## config.mk

```make
export PLATFORM = ihp-sg13g2
export DESIGN_NAME = gol_gen_scheduler
export DESIGN_NICKNAME = d
export VERILOG_FILES = /design/src/rtl/gol_gen_scheduler_pkg.sv /design/src/rtl/gol_row_addr_gen.sv /design/src/rtl/gol_gen_scheduler.sv
export SDC_FILE = /design/constraint.sdc
export NUM_CORES = 1
export LEC_CHECK = 0
export BUFFER_PORTS_ARGS = -buffer_cell sg13g2_buf_2
export CORE_ASPECT_RATIO = 1.25
export CORE_MARGIN = 20
export CORE_UTILIZATION = 58
export CTS_CLUSTER_SIZE = 7
export DETAILED_ROUTE_END_ITERATION = 7
export PLACE_DENSITY = 0.83
export SYNTH_ARGS = -nofsm -noshare
export SYNTH_HDL_FRONTEND = slang
export SYNTH_HIERARCHICAL = 1
export SYNTH_SLANG_ARGS = --single-unit
```

## constraint.sdc

```tcl
create_clock -name i_clk -period 3.1 [get_ports i_clk]
set_input_delay 0.62 -clock i_clk [delete_from_list [all_inputs] [get_ports i_clk]]
set_output_delay 0.62 -clock i_clk [all_outputs]
set_load 0.005 [all_outputs]
```

## src/rtl/gol_gen_scheduler_pkg.sv

```systemverilog
// Shared definitions for the Game-of-Life generation scheduler: state encoding,
// write-back offset and the grid-height legality check.
package gol_gen_scheduler_pkg;

   typedef enum logic [2:0] {
      ST_IDLE,
      ST_WAIT_TICK,
      ST_READ,
      ST_DRAIN,
      ST_FLIP
   } state_t;

   // First write-back happens this many cycles after the first read of a generation.
   localparam int WR_START     = 4;
   localparam int DRAIN_CYCLES = 2;

   function automatic bit rows_legal(input int rows);
      return rows >= 3;
   endfunction

endpackage

```

## src/rtl/gol_row_addr_gen.sv

```systemverilog
// Modulo-ROWS read and write row address counters; the read counter starts at
// ROWS-1 so the window is primed with the wrap-around row above row 0.
module gol_row_addr_gen #(
   parameter int ROWS   = 16,
   parameter int ROW_AW = $clog2(ROWS)
) (
   input  logic              i_clk,
   input  logic              i_rst_n,
   input  logic              i_clear,
   input  logic              i_rd_adv,
   input  logic              i_wr_adv,
   output logic [ROW_AW-1:0] o_rd_addr,
   output logic [ROW_AW-1:0] o_wr_addr
);

   localparam logic [ROW_AW-1:0] LAST = ROW_AW'(ROWS - 1);

   logic [ROW_AW-1:0] r_rd;
   logic [ROW_AW-1:0] r_wr;

   function automatic logic [ROW_AW-1:0] wrap_inc(input logic [ROW_AW-1:0] a);
      return (a == LAST) ? '0 : a + ROW_AW'(1);
   endfunction

   always_ff @(posedge i_clk or negedge i_rst_n) begin
      if (!i_rst_n) begin
         r_rd <= LAST;
         r_wr <= '0;
      end else if (i_clear) begin
         r_rd <= LAST;
         r_wr <= '0;
      end else begin
         if (i_rd_adv) r_rd <= wrap_inc(r_rd);
         if (i_wr_adv) r_wr <= wrap_inc(r_wr);
      end
   end

   // Addresses read as zero whenever their strobe is low.
   assign o_rd_addr = i_rd_adv ? r_rd : '0;
   assign o_wr_addr = i_wr_adv ? r_wr : '0;

endmodule

```

## src/rtl/gol_gen_scheduler.sv

```systemverilog
// Sequences one Game-of-Life generation: row reads, window shifts, write-backs
// and the ping-pong bank flip, with run/step/stop control and tick pacing.
module gol_gen_scheduler
   import gol_gen_scheduler_pkg::*;
#(
   parameter int ROWS   = 16,
   parameter int ROW_AW = $clog2(ROWS),
   parameter int GEN_W  = 16
) (
   input  logic              i_clk,
   input  logic              i_rst_n,
   input  logic              i_start,
   input  logic              i_step,
   input  logic              i_stop,
   input  logic              i_tick,
   input  logic [GEN_W-1:0]  i_gen_limit,
   output logic              o_rd_en,
   output logic [ROW_AW-1:0] o_rd_addr,
   output logic              o_win_shift,
   output logic              o_wr_en,
   output logic [ROW_AW-1:0] o_wr_addr,
   output logic              o_cur_bank,
   output logic              o_busy,
   output logic              o_running,
   output logic              o_gen_done,
   output logic [GEN_W-1:0]  o_gen_count
);

   if (!rows_legal(ROWS)) begin : g_rows_check
      $error("gol_gen_scheduler: ROWS must be >= 3");
   end

   localparam int              CNT_W      = $clog2(ROWS + 2);
   localparam logic [CNT_W-1:0] READ_LAST  = CNT_W'(ROWS + 1);
   localparam logic [CNT_W-1:0] DRAIN_LAST = CNT_W'(DRAIN_CYCLES - 1);
   localparam logic [CNT_W-1:0] WR_FIRST   = CNT_W'(WR_START);

   state_t             r_state;
   state_t             w_next;
   logic [CNT_W-1:0]   r_cnt;
   logic               r_win_shift;
   logic               r_cur_bank;
   logic               r_running;
   logic               r_stop_seen;
   logic [GEN_W-1:0]   r_gen_count;
   logic [GEN_W-1:0]   r_run_cnt;
   logic [GEN_W-1:0]   w_run_next;
   logic               w_flip_stop;
   logic               w_rd_en;
   logic               w_wr_en;

   assign w_run_next = r_run_cnt + GEN_W'(1);
   // A stop arriving in the FLIP cycle itself still ends the run.
   assign w_flip_stop = !r_running || r_stop_seen || i_stop ||
                        ((i_gen_limit != '0) && (w_run_next == i_gen_limit));

   always_comb begin
      w_next = r_state;
      case (r_state)
         ST_IDLE: begin
            if (!i_stop) begin
               if (i_step)       w_next = ST_READ;
               else if (i_start) w_next = ST_WAIT_TICK;
            end
         end
         ST_WAIT_TICK: begin
            if (i_stop)      w_next = ST_IDLE;
            else if (i_tick) w_next = ST_READ;
         end
         ST_READ:  if (r_cnt == READ_LAST)  w_next = ST_DRAIN;
         ST_DRAIN: if (r_cnt == DRAIN_LAST) w_next = ST_FLIP;
         ST_FLIP:  w_next = w_flip_stop ? ST_IDLE : ST_WAIT_TICK;
         default:  w_next = ST_IDLE;
      endcase
   end

   always_ff @(posedge i_clk or negedge i_rst_n) begin
      if (!i_rst_n) begin
         r_state     <= ST_IDLE;
         r_cnt       <= '0;
         r_win_shift <= 1'b0;
         r_cur_bank  <= 1'b0;
         r_running   <= 1'b0;
         r_stop_seen <= 1'b0;
         r_gen_count <= '0;
         r_run_cnt   <= '0;
      end else begin
         r_state     <= w_next;
         r_cnt       <= (w_next != r_state) ? '0 : r_cnt + CNT_W'(1);
         r_win_shift <= w_rd_en;
         case (r_state)
            ST_IDLE: begin
               if (!i_stop && !i_step && i_start) begin
                  r_running <= 1'b1;
                  r_run_cnt <= '0;
               end
            end
            ST_WAIT_TICK: if (i_stop) r_running <= 1'b0;
            ST_READ, ST_DRAIN: if (i_stop) r_stop_seen <= 1'b1;
            ST_FLIP: begin
               r_cur_bank  <= ~r_cur_bank;
               r_gen_count <= r_gen_count + GEN_W'(1);
               r_stop_seen <= 1'b0;
               if (r_running)   r_run_cnt <= w_run_next;
               if (w_flip_stop) r_running <= 1'b0;
            end
            default: ;
         endcase
      end
   end

   assign w_rd_en = (r_state == ST_READ);
   assign w_wr_en = ((r_state == ST_READ) && (r_cnt >= WR_FIRST)) || (r_state == ST_DRAIN);

   gol_row_addr_gen #(
      .ROWS   (ROWS),
      .ROW_AW (ROW_AW)
   ) u_addr (
      .i_clk     (i_clk),
      .i_rst_n   (i_rst_n),
      .i_clear   (!(w_rd_en || (r_state == ST_DRAIN))),
      .i_rd_adv  (w_rd_en),
      .i_wr_adv  (w_wr_en),
      .o_rd_addr (o_rd_addr),
      .o_wr_addr (o_wr_addr)
   );

   assign o_rd_en     = w_rd_en;
   assign o_win_shift = r_win_shift;
   assign o_wr_en     = w_wr_en;
   assign o_cur_bank  = r_cur_bank;
   assign o_busy      = (r_state == ST_READ) || (r_state == ST_DRAIN) || (r_state == ST_FLIP);
   assign o_running   = r_running;
   assign o_gen_done  = (r_state == ST_FLIP);
   assign o_gen_count = r_gen_count;

endmodule

```

**Yosys cells after proc, flatten, opt, wreduce, memory -nomap -nowiden**

Index checks and enable logic that the tools add are counted.

- Flip-flop bits (word level): 52
- Input port bits: 22
- Output and inout bits: 31
- Word-level logic and storage cells: 83

- Add/sub/neg operators: 5
- Magnitude comparators: 1
- Equal/unequal tests: 17
- Multiplexer cells: 27
- Bitwise gates (word level): 1
- Reductions and logical operators: 22

Operators by type and width:

| kind | number |
|---|---|
| $add 16x1->16 const B | 2 |
| $mux 16 | 2 |
| $mux 4 | 8 |
| $pmux 16 s2 | 1 |
| $mux 3 | 7 |
| $eq 16x16->1 | 1 |
| $reduce_bool 16->1 | 1 |
| $pmux 3 s5 | 1 |
| $add 4x1->4 const B | 2 |
| $eq 4x4->1 const B | 2 |
| $ne 2x1->1 const B | 4 |
| $eq 3x2->1 const B | 2 |
| $logic_or 1x1->1 | 6 |
| $ne 2x2->1 const B | 3 |
| $add 5x1->5 const B | 1 |
| $eq 5x1->1 const B | 1 |
| $eq 5x5->1 const B | 1 |
| $ge 5x3->1 const B | 1 |
| $mux 1 | 5 |
| $mux 5 | 1 |
| $logic_and 1x1->1 | 4 |
| $reduce_and 4->1 | 1 |
| $reduce_bool 2->1 | 2 |
| $eq 3x1->1 const B | 1 |
| other kinds (11) | 13 |

**Longest topological paths before layout**

Gate-level depths: netlist (run 1).

- Depth in word-level cells: 8
- Mapped depth: 8
- Depth with buffers taken out: 7

**By module**

Netlist (run 1), hierarchy kept.

By module, submodules not included:

| module | times used | cells each | area each (um^2) | sequential area each (um^2) |
|---|---|---|---|---|
| gol_gen_scheduler | 1 | 305 | 4871.6 | 2155.5 |
| gol_row_addr_gen | 1 | 38 | 694.9 | 391.9 |

**Worst setup path before layout (run 1)**

No wires, ideal clock.

- Path kind: in2reg
- Start: in i_start
- End: reg r_run_cnt[8]
- Setup time: 125 ps
- Arrival: 1356 ps
- Required time: 2975 ps
- Setup slack: 1619 ps
- Cell stages on the path: 7
- Buffers on the path: 1
- Cells stage by stage: inv_1 -> nor3_1 -> mux2_1 -> nand2_1 -> buf_1 -> o21ai_1 -> o21ai_1

- Longest elaborated chain between the ends: 3

Ends and longest elaborated chain:

| item | RTL line | source |
|---|---|---|
| start, declared | gol_gen_scheduler.sv:12 | `input logic i_start,` |
| $logic_and 1x1->1 | gol_gen_scheduler.sv:93 | `if (!i_stop && !i_step && i_start) begin` |
| $ne 2x2->1 (no line) | - |  |
| $reduce_and 3->1 (no line) | - |  |
| end signal, assigned | gol_gen_scheduler.sv:104 | `if (r_running) r_run_cnt <= w_run_next;` |
| end, declared | gol_gen_scheduler.sv:46 | `logic [GEN_W-1:0] r_run_cnt;` |

No other way between the ends.
A chain may end at the register's enable or synchronous reset.

**Worst setup path in the final report (run 1)**

- Start: reg r_state[2]
- End: out o_wr_addr[0]

- Longest elaborated chain between the ends: 4
- Elaborated cells between the ends (all ways): 5
- Classes of those cells: eq/ne (2); mux (1); reduce/logical (2)

Ends and longest elaborated chain:

| item | RTL line | source |
|---|---|---|
| start, declared | gol_gen_scheduler.sv:38 | `state_t r_state;` |
| start signal, assigned | gol_gen_scheduler.sv:88 | `r_state <= w_next;` |
| $eq 3x2->1 | gol_gen_scheduler.sv:113 | `assign w_wr_en = ((r_state == ST_READ) && (r_cnt >= WR_FIRST)) \|\| (r_state == ST_DRAIN);` |
| $logic_and 1x1->1 | gol_gen_scheduler.sv:113 |  |
| $logic_or 1x1->1 * | gol_gen_scheduler.sv:113 |  |
| $mux 4 * | gol_row_addr_gen.sv:40 | `assign o_wr_addr = i_wr_adv ? r_wr : '0;` |
| end, declared | gol_gen_scheduler.sv:21 | `output logic [ROW_AW-1:0] o_wr_addr,` |

Every way passes the cells marked *; elsewhere a longest branch is shown, timed or not.

==> results.md, run 1 <==
* CP max stage cell: a21oi_1
* Post-route setup TNS at 0 ps
* TAP cells at 0
* Post-synthesis mux area share at 0.0329
* Fin Hold WS at 287 ps
* Syn Area/Cell at about 16 sq um
* Worst endpoint required time at 2480 ps
* Power per Cell Area at 352 nW/um^2
* CTS tree: done
* RSZ-0062 raised after global routing: false
* # setup viols final at 0
* Global route hottest layer: Metal2
* Power share of the combinational group at 0.282
* Leak pwr at 216 nW
* DR vias at 2683
* Cell Count, Final, Fillers Out at 418
* Distinct cell type count after synthesis at 32
* Diodes inserted at 0
* #FFs+latches synth at 52
* Worst EP arrival at 1520 ps
* Status: completed
* Largest family of logic cells by synthesized area: simple AND/OR/NAND/NOR gates
* Metal2 Routed Length at 5650 um
* Synth Flop Type: dfrbpq_1
* Simple-gate share of the synthesized area at 0.270
* Post-route DRC at 0
* Compound-Gate Fraction of Synth Area at 0.105
* Crit-path max cell delay at 270 ps
* Die Ht at around 150 um
* Die width at around 130 um
* IO Pins at 53
* Cell Rows at 28
* Period minus WS final at 2140 ps
* Metal4 usage at 0
* I/O Buffers at 52
* Worst setup SP type: register
* Placed Area at 6090 sq um
* Post-synthesis xor/xnor area fraction at 0.110
* Metal3 Use GR at 0.112
* Clock power frac at 0.117
* Routed Wire Length at a little over 10000 um
* Total chip power at 2.20 mW
* Clock-pin slew on the worst setup and hold paths at 50 ps
* Pins over their slew limit at 0
* Clock Latency Late Sink at 240 ps
* Post-CTS Resized at 0
* Metal4 wire length at 195 um
* Sequential power share at 0.600
* Peak VDD IR at approximately 0.0034 V
* Post-DP HPWL at 7960 um
* Final period util at 0.691
* CP endpoint kind: output pin
* Hold Buf Count CTS at 0
* Gr ovfl total at 0
* Yosys warning total at 4
* DR pass1 iterations at 4
* DRT iter0 DRCs at 161
* NetSw at 613 uW
* Clk root buf: buf_4
* Seq/Total Area, Yosys at 0.458
* Slew headroom at 0.858
* Layout cell share with drive strength beyond 1 at 0.160
* Core ar. at 9250 sq um
* Worst path top cell family by delay: buffers and inverters
* Nets@finish at 438
* Hold WC Path Type: reg2reg
* H-tree depth at 3
* Max Root-Sink Buffers at 2
* Layout area overhead at 12.2%
* Clock Skew at 5.75 ps
* Cell Count Post-Placement at 405
* Largest net degree at the start of global routing at 9
* Setup CP Type: reg2out
* Total GRT Usage at 0.0765
* Clock sinks at 52
* Setup repair bufs after CTS at 0
* Switching Fraction at 0.279
* P_int at around 1.6 mW
* Metal2 usage at 0.206
* Maxcap violations at 0
* Initial Utilization at 0.602
* Metal3 wire length at approximately 4400 um
* CP Buf/Inv Count at 3
* Fin. Hold Viols at 0
* Average vias per placed instance at 6.42
* Syn Inst Count at 343
* Final GP Congestion at 0.517
* Most frequent cells in the layout: buf_2, dfrbpq_1, o21ai_1
* Post-DRT Antenna Nets at 0
* Vias in the first global route at 2698
* Synthesized area at about 5600 sq um
* Crit-path max FO at 8
* Initial antenna violation count at 0
* Routed len/inst at 24.5 um
* Pins over their fanout limit at 0
* First-pass GRT wire length at approximately 17000 um
* F_max at approximately 0.47 GHz
* Cts bufs inserted at 9
* Crit-path cells: nor2b_1 > inv_1 > buf_1 > a21oi_1 > and2_1 > buf_2
* Syn_nets at 365
* Die Area at 19100 sq um
* Least-Margin Pin Slew at 357 ps
* Cell area after layout at roughly 6200 sq um
[power by group through the flow]
stage | registers (mW) | logic, mW | clock network [mW]
after floorplan | 1.29 | 0.439 | 0
after global placement | 1.32 | 0.590 | 0
after detailed placement | 1.33 | 0.617 | 0
after CTS | 1.32 | 0.620 | 0.263
after global routing | 1.34 | 0.694 | 0.287
final | 1.32 | 0.620 | 0.258
[cell usage after synthesis, types with 8 or more instances]
cell,n,area share
dfrbpq_1,52,0.46
o21ai_1,35,0.057
nor2_1,34,0.044
nand2_1,27,0.035
xnor2_1,24,0.063
a21oi_1,20,0.033
xor2_1,18,0.047
and2_1,16,0.026
nand3_1,16,0.026
and4_1,12,0.031
nor2b_1,12,0.020
nand4_1,11,0.022
mux2_1,9,0.029
inv_1,8,0.0078
[registers in the layout, summed over array words and instances, names as in the netlist]
name,count
r_stop_seen,1
o_running,1
r_cnt,5
u_addr/r_rd,4
r_state,3
o_cur_bank,1
o_win_shift,1
r_run_cnt,16
o_gen_count,16
u_addr/r_wr,4
[logic make-up (layout without fill, tap and decap cells)]
| group | Yosys count | count (layout) |
|---|---|---|
| AND/OR/NAND/NOR | 159 | 159 |
| AO/OA/AOI/OAI | 62 | 62 |
| flip-flops | 52 | 52 |
| XOR/XNOR | 42 | 42 |
| buffers and inverters | 18 | 93 |
| multiplexers | 10 | 10 |
[path summary, 6_finish.rpt]
kind	from	cells past startpoint	endpoint	slack, ps
setup / recovery	r_state[2]	6	o_wr_addr[0]	960
hold / removal	o_cur_bank	1	o_cur_bank	290
setup reg to reg	r_state[0]	9	r_state[0]	1330
hold reg to reg	o_cur_bank	1	o_cur_bank	290
max in group asynchronous	i_rst_n	4	o_gen_count[5]	1710
min in group asynchronous	i_rst_n	1	r_run_cnt[11]	610
[final cells by class]
type	count	area [sq um]
timing repair buffer	72	617
fill	473	3000
clock inverter	4	21.8
inverter	8	43.5
clock buffer	9	131
sequential	52	2550
multi-input combinational	273	2880
[layer usage]
layer	up-vias	part of all wire
Metal5	-	0
Metal2	1251	0.55
Metal1	1386	-
Metal4	0	0.019
Metal3	46	0.43
[through the flow]
step	util	worst slack (ps)
6_report	0.675	959
5_1_grt	0.675	800
4_1_cts	0.675	960
3_5_place_dp	0.659	1240
3_3_place_gp	0.659	1320
2_1_floorplan	-	1620
[worst register-to-register path: stages, from the launching register on]
cell,delay (ps)
dfrbpq_1,230
buf_1,160
nor2_1,160
nand2_1,200
inv_1,160
nand2_1,230
buf_1,210
nor3_1,160
nor2_1,80
a21oi_2,70
Note: power is estimated with default switching activity, not from simulation.
==> inputs of run 2 (changes only) <==
- ABC_AREA: default -> 1
- CORE_UTILIZATION: 58 -> 56
- PLACE_DENSITY: 0.83 -> 0.81
- clock period: 3.1 -> 2.2 ns (I/O delays scaled with it)
==> run 2 against run 1 <==
Effect of this change: clock power increased by 38%; core utilization increased by 0.94 points; via count decreased by 11%; final area decreased by 4.9%; cell count increased by 2.2%; register-to-register slack got worse by 1200 ps; critical path depth increased by 12; combinational power increased by 52%; sequential power increased by 39%; die area decreased by 3.5%; global-route usage decreased by 0.84 points.
==> results.md, run 2 <==
* Fin. Hold Viols at 0 (unchanged)
* Cell taking the most area after synthesis: dfrbpq_1
* Maxcap violations at 0 (unchanged)
* CP Depth at 18 (+12)
* Initial antenna violation count at 0 (unchanged)
* Pins over their slew limit at 0 (unchanged)
* Die Area at 18400 sq um (-3.5%)
* Crit-path cells: nand2_2 > nor3_2 > nand4_1 > buf_2 > nor3_2 > nand3_1 > nor3_2 > nand3_1 > buf_2 > nand2_2 > nor2b_2 > nor3_2 > nand3_1 > nand2_2 > nand2_2 > nand2_2 > nand3_1 > nor2b_1
* Hold Buf Count CTS at 0 (unchanged)
* CP endpoint kind: register
* DR pass1 iterations at 4 (unchanged)
* F_max at 0.474 GHz
* Nets@finish at 447 (+2.1%)
* Cell mode on critical path: nand2_2
* P_int at 2.24 mW (+42%)
* Cell Count Post-Placement at 401 (-0.99%)
* First-pass GRT wire length at 14200 um (-14%)
* Syn_nets at 360 (-1.4%)
* Area share of the largest cell type after synthesis at 0.499 (+0.0411)
* Sequential power share at 0.585 (-0.015)
* Register area at 2550 sq um (+0.14%)
* Peak VDD IR at 0.00621 V (+81%)
* Setup CP Type: reg2reg
* Clock power frac at 0.114 (-0.003)
* Post-DP HPWL at 7190 um (-9.7%)
* Worst Hold Depth at 1 (unchanged)
* Least-Margin Pin Slew at 354 ps (-2.51 ps)
* Syn Area/Cell at 15.1 sq um (-6.9%)
* CTS tree: done
* Power share of the combinational group at 0.302 (+0.020)
* H-tree depth at 3 (unchanged)
* Top cells by count, synth: nand2_1, dfrbpq_1, inv_1
* RSZ-0062 raised after global routing: true
* FF-to-FF path depth at 18 (+9)
* Slew headroom at 0.859 (+0.00100)
* Final period util at 0.960
* TAP cells at 0 (unchanged)
* Total GRT Usage at 0.0681 (-0.00843)
* Layout cell share with drive strength beyond 1 at 0.222 (+0.0622)
* IO Pins at 53 (unchanged)
* # setup viols final at 0 (unchanged)
* Power per Cell Area at 527 nW/um^2 (+50%)
* Clock sinks at 52 (unchanged)
* CP Buf/Inv Count at 2 (-1)
* Count leader, synth: nand2_1
* Place WS at 46.5 ps (-1200 ps)
* Worst path top cell family by delay: simple AND/OR/NAND/NOR gates
* Leak pwr at 204 nW (-5.5%)
* Clk root buf: buf_4
* Switching Fraction at 0.284 (+0.00452)
* Clock Latency Late Sink at 240 ps (about the same)
* Cell Rows at 27 (-3.6%)
* Most frequent cells in the layout: nand2_1, buf_2, dfrbpq_1
* Core ar. at 8670 sq um (-6.2%)
* Largest net degree at the start of global routing at 9 (unchanged)
* Max Root-Sink Buffers at 2 (unchanged)
* NetSw at 887 uW (+45%)
* Hold WC Path Type: reg2reg
* Worst setup SP type: register
* Pins over their fanout limit at 0 (unchanged)
* Filler cell count in the final layout at 412 (-13%)
* Diodes inserted at 0 (unchanged)
* Synth Flop Type: dfrbpq_1
* Seq/Total Area, Yosys at 0.499 (+0.0411)
* Commonest non-fill, non-tap cell in the layout: nand2_1
* Final setup margin at 89.0 ps (-870 ps)
* Average vias per placed instance at 5.62 (-12%)
* Synthesized area at 5110 sq um (-8.2%)
* Post-DRT Antenna Nets at 0 (unchanged)
* Multi-input gate area at 2350 sq um (-19%)
* Clock Skew at 6.30 ps (+0.552 ps)
* Crit-path max FO at 5 (-3)
* Cts bufs inserted at 9 (unchanged)
* Synth area leaders: dfrbpq_1, nand2_1, xnor2_1
* Clock-pin slew on the worst setup and hold paths at 50 ps (about the same)
* Vias in the first global route at 2302 (-15%)
* Status: completed
* Yosys warning total at 4 (unchanged)
* Distinct cell type count after synthesis at 28 (-13%)
* Routed len/inst at 21.3 um (-13%)
* CP max stage cell: dfrbpq_2
* DR vias at 2401 (-11%)
* I/O Buffers at 52 (unchanged)
* Gr ovfl total at 0 (unchanged)
* Die width at 125 um (-1.7%)
* Worst EP arrival at 2220 ps (+700 ps)
* Fin util at 0.685 (+0.00943)
* Syn Inst Count at 338 (-1.5%)
* Layout area overhead at 16.2%
* Crit-path max cell delay at 200 ps (-70 ps)
* Worst endpoint required time at 2310 ps (-170 ps)
* DRT iter0 DRCs at 119 (-26%)
* Period minus WS final at 2110 ps
* Cell Count, Final, Fillers Out at 427 (+2.2%)
* #FFs+latches synth at 52 (unchanged)
* Die Ht at 147 um (-1.8%)
* Final GP Congestion at 0.514 (-0.56%)
* Initial Utilization at 0.589 (-0.0130)
* Post-route DRC at 0 (unchanged)
* Routed Wire Length at 9080 um (-12%)
==> run 2: cell types whose count changed after synthesis, sizes merged, moves of 12 or more <==
cell	delta
o21ai	-13
and4	-12
and2	-13
inv	+29
nand2	+50
==> run 2: kinds of logic (layout without fill, tap and decap cells) <==
kind of cell           Yosys count  after routing  share of synthesized area
AND/OR/NAND/NOR                178            178                      0.297
flip-flops                      52             52                      0.499
AO/OA/AOI/OAI                   36             36                     0.0657
XOR/XNOR                        32             32                     0.0909
buffers and inverters           40            129                     0.0472
==> run 2: timing repair <==
item | in CTS | in global routing
resized for setup | 0 | 11
hold endpoints to repair | 0 | 0
setup endpoints to repair | 0 | 8
setup buffers | 0 | 13
==> run 2: worst paths after layout <==
| check | startpoint | to | slack [ps] |
|---|---|---|---|
| setup / recovery | r_run_cnt[0] | r_cnt[4] | 90 |
| hold / removal | o_gen_count[11] | o_gen_count[11] | 290 |
| setup reg to reg | r_run_cnt[0] | r_cnt[4] | 90 |
| hold reg to reg | o_gen_count[11] | o_gen_count[11] | 290 |
| max in group asynchronous | i_rst_n | r_run_cnt[0] | 1270 |
| min in group asynchronous | i_rst_n | u_addr/r_rd[2] | 410 |
==> run 2: area by class of cell <==
type | instances | area share
multi-input combinational | 246 | 0.396
timing repair buffer | 79 | 0.113
sequential | 52 | 0.430
clock inverter | 4 | 0.00367
inverter | 37 | 0.0358
clock buffer | 9 | 0.0220
==> run 2: power groups by stage <==
| stage | Sequential, mW | Combinational, mW | Clock (mW) |
|---|---|---|---|
| 2_1_floorplan | 1.81 | 0.632 | 0 |
| 3_3_place_gp | 1.84 | 0.884 | 0 |
| 3_5_place_dp | 1.85 | 0.907 | 0 |
| 4_1_cts | 1.83 | 0.909 | 0.367 |
| 5_1_grt | 1.85 | 1.06 | 0.402 |
| 6_report | 1.83 | 0.943 | 0.356 |
==> run 2: metrics by stage <==
step	setup TNS, ps	power [mW]	cell area, sq um	hold WS [ps]
finish	0	3.13	5940	289
global route	-112	3.31	5940	300
CTS	0	3.11	5800	295
detailed placement	0	2.76	5650	277
global placement	0	2.72	5650	269
floorplan	0	2.44	5110	268
==> run 2: routing by layer <==
layer   vias up  GRT usage  routed length, um
Metal1     1298          -                  -
Metal2     1052      0.188               5220
Metal3       51     0.0958               3620
Metal4        0          0                239
Metal5        -          0                  0
==> inputs of run 3 (changes only) <==
- BUFFER_PORTS_ARGS: -buffer_cell sg13g2_buf_2 -> -buffer_cell sg13g2_buf_1
==> run 3 against run 2 <==
Effect of this change: die area stayed put; cell count is 0.23% lower; maximum frequency is 1.5% higher; setup slack better by 30 ps; sequential share of layout area is 0.61 points higher; final area is 1.4% lower; worst hold slack worse by 5.1 ps; combinational power is 2.3% lower; register-to-register slack better by 30 ps; via count stayed put.
==> results.md, run 3 (same netlist as run 2, synthesis figures left out) <==
* Status: completed
* Total GRT Usage at 0.0697 (+0.00154)
* RSZ-0062 raised after global routing: true
* F_max at 0.481 GHz (+1.5%)
* Routed len/inst at 21.1 um (-0.78%)
* Clock Latency Late Sink at 240 ps (about the same)
* Fin. Hold Viols at 0 (unchanged)
* First-pass GRT wire length at 14700 um (+3.6%)
* Diodes inserted at 0 (unchanged)
* FF-to-FF path depth at 18 (unchanged)
* IO Pins at 53 (unchanged)
* Initial Utilization at 0.589 (unchanged)
* Cts bufs inserted at 9 (unchanged)
* Crit-path max cell delay at 220 ps (+20 ps)
* Final setup margin at 119 ps (+30.3 ps)
* Peak VDD IR at 0.00809 V (+30%)
* Gr ovfl total at 0 (unchanged)
* DR pass1 iterations at 4 (unchanged)
* Most frequent cells in the layout: buf_1, nand2_1, dfrbpq_1
* Setup CP Type: reg2reg
* Placed Area at 5550 sq um (-1.8%)
* Place WS at 46.2 ps (-0.323 ps)
* Worst r2r src: r_run_cnt[0]
* Power per Cell Area at 531 nW/um^2 (+0.84%)
* Worst path top cell family by delay: simple AND/OR/NAND/NOR gates
* Clock sinks at 52 (unchanged)
* Reg2Reg Setup Slack at 120 ps (+30 ps)
* Die Area at 18400 sq um (unchanged)
* Post-DP HPWL at 7110 um (-1.2%)
* H-tree depth at 3 (unchanged)
* Post-route DRC at 0 (unchanged)
* Hold WC Path Type: reg2reg
* # setup viols final at 0 (unchanged)
* Clock Skew at 5.46 ps (-0.838 ps)
* Worst setup SP type: register
* Crit-path max FO at 5 (unchanged)
* Maxcap violations at 0 (unchanged)
* Cell mode on critical path: nand2_2
* CP max stage cell: dfrbpq_2
* Hold-critical path endpoint: o_gen_count[15]
* Post-DRT Antenna Nets at 0 (unchanged)
* Die Ht at 147 um (unchanged)
* CP endpoint kind: register
* Worst Hold Depth at 1 (unchanged)
* DR vias at 2401 (unchanged)
* Layout cell share with drive strength beyond 1 at 0.108 (-0.115)
* Max Root-Sink Buffers at 2 (unchanged)
* Largest net degree at the start of global routing at 9 (unchanged)
* Pins over their fanout limit at 0 (unchanged)
* Critical R2R Capture: r_cnt[0]
* CTS tree: done
* Clk root buf: buf_4
* Die width at 125 um (unchanged)
* DRT iter0 DRCs at 129 (+8.4%)
* Cell Rows at 27 (unchanged)
* Final GP Congestion at 0.513 (-0.14%)
* Worst endpoint required time at 2320 ps (about the same)
* Least-Margin Pin Slew at 337 ps (-17.4 ps)
* I/O Buffers at 52 (unchanged)
* Routed Wire Length at 8980 um (-1.0%)
* Pins over their slew limit at 0 (unchanged)
* Final period util at 0.946 (-0.0138)
* Vias in the first global route at 2458 (+6.8%)
* Clock-pin slew on the worst setup and hold paths at 50 ps (about the same)
* Nets@finish at 446 (-0.22%)
* TAP cells at 0 (unchanged)
* Hold Crit Start: o_gen_count[15]
* Average vias per placed instance at 5.64 (+0.23%)
* Core ar. at 8670 sq um (unchanged)
* Layout area overhead at 14.6%
* Hold Buf Count CTS at 0 (unchanged)
* Slew headroom at 0.866 (+0.00694)
* Period minus WS final at 2080 ps (-30.3 ps)
* Worst EP arrival at 2200 ps (-20 ps)
* CP Buf/Inv Count at 2 (unchanged)
* Commonest non-fill, non-tap cell in the layout: buf_1
* Leak pwr at 203 nW (-0.49%)
* Initial antenna violation count at 0 (unchanged)
* Cell area after layout at 5850 sq um (-1.4%)
* Crit-path cells: nand2_2 > nor3_2 > nand4_1 > nor3_2 > nand3_1 > buf_1 > nor2_2 > nand3_1 > nand2_2 > a21oi_1 > nor3_2 > nand3_1 > nand2_2 > nand2_2 > nand2_2 > nand3_1 > buf_4 > nor2b_1
-- run 3: cell types whose count changed in the layout (fill, tap and decap cells not counted), sizes merged --
cell | previous run | this run
buf | 88 | 87
-- run 3: how the worst max path moves through the flow --
stage,slack (ps),start,cells past startpoint,endpoint
floorplan,290,r_run_cnt[0],16,r_cnt[0]
detailed placement,50,r_run_cnt[0],17,r_cnt[0]
global placement,140,r_run_cnt[0],17,r_cnt[4]
finish,120,r_run_cnt[0],18,r_cnt[0]
CTS,30,r_run_cnt[0],16,r_cnt[0]
global route,-90,r_run_cnt[0],18,r_cnt[0]
-- run 3: report_power, final --
group,switching (mW),internal (mW)
registers,0.163,1.67
logic,0.524,0.397
clock network,0.197,0.156
total,0.885,2.22
-- run 3: final cells by class --
type | instances | area [sq um]
Fill cell | 432 | 2820
Sequential cell | 52 | 2550
Multi-Input combinational cell | 246 | 2360
Timing Repair Buffer | 78 | 575
Inverter | 37 | 212
Clock buffer | 9 | 131
Clock inverter | 4 | 21.8
-- run 3: metrics by stage --
step | total power, mW | TNS [ps] | instances | util | hold slack [ps]
after global routing | 3.32 | -404 | 426 | 0.675 | 305
after detailed placement | 2.72 | 0 | 400 | 0.640 | 273
after floorplan | 2.44 | 0 | 338 | - | 268
after global placement | 2.69 | 0 | 400 | 0.640 | 269
final | 3.11 | 0 | 426 | 0.675 | 284
after CTS | 3.08 | 0 | 413 | 0.658 | 287
-- run 3: repair_timing --
| item | CTS | global route |
|---|---|---|
| setup buffers | 0 | 13 |
| gates resized for setup | 0 | 14 |
| setup endpoints to repair | 0 | 9 |
| hold endpoints to repair | 0 | 0 |
-- run 3: metal layers --
layer / share of wire / GRT usage / wire length, um
Metal2: 0.57 / 0.189 / 5090
Metal3: 0.41 / 0.100 / 3640
Metal5: 0 / 0 / 0
Metal4: 0.027 / 0 / 246
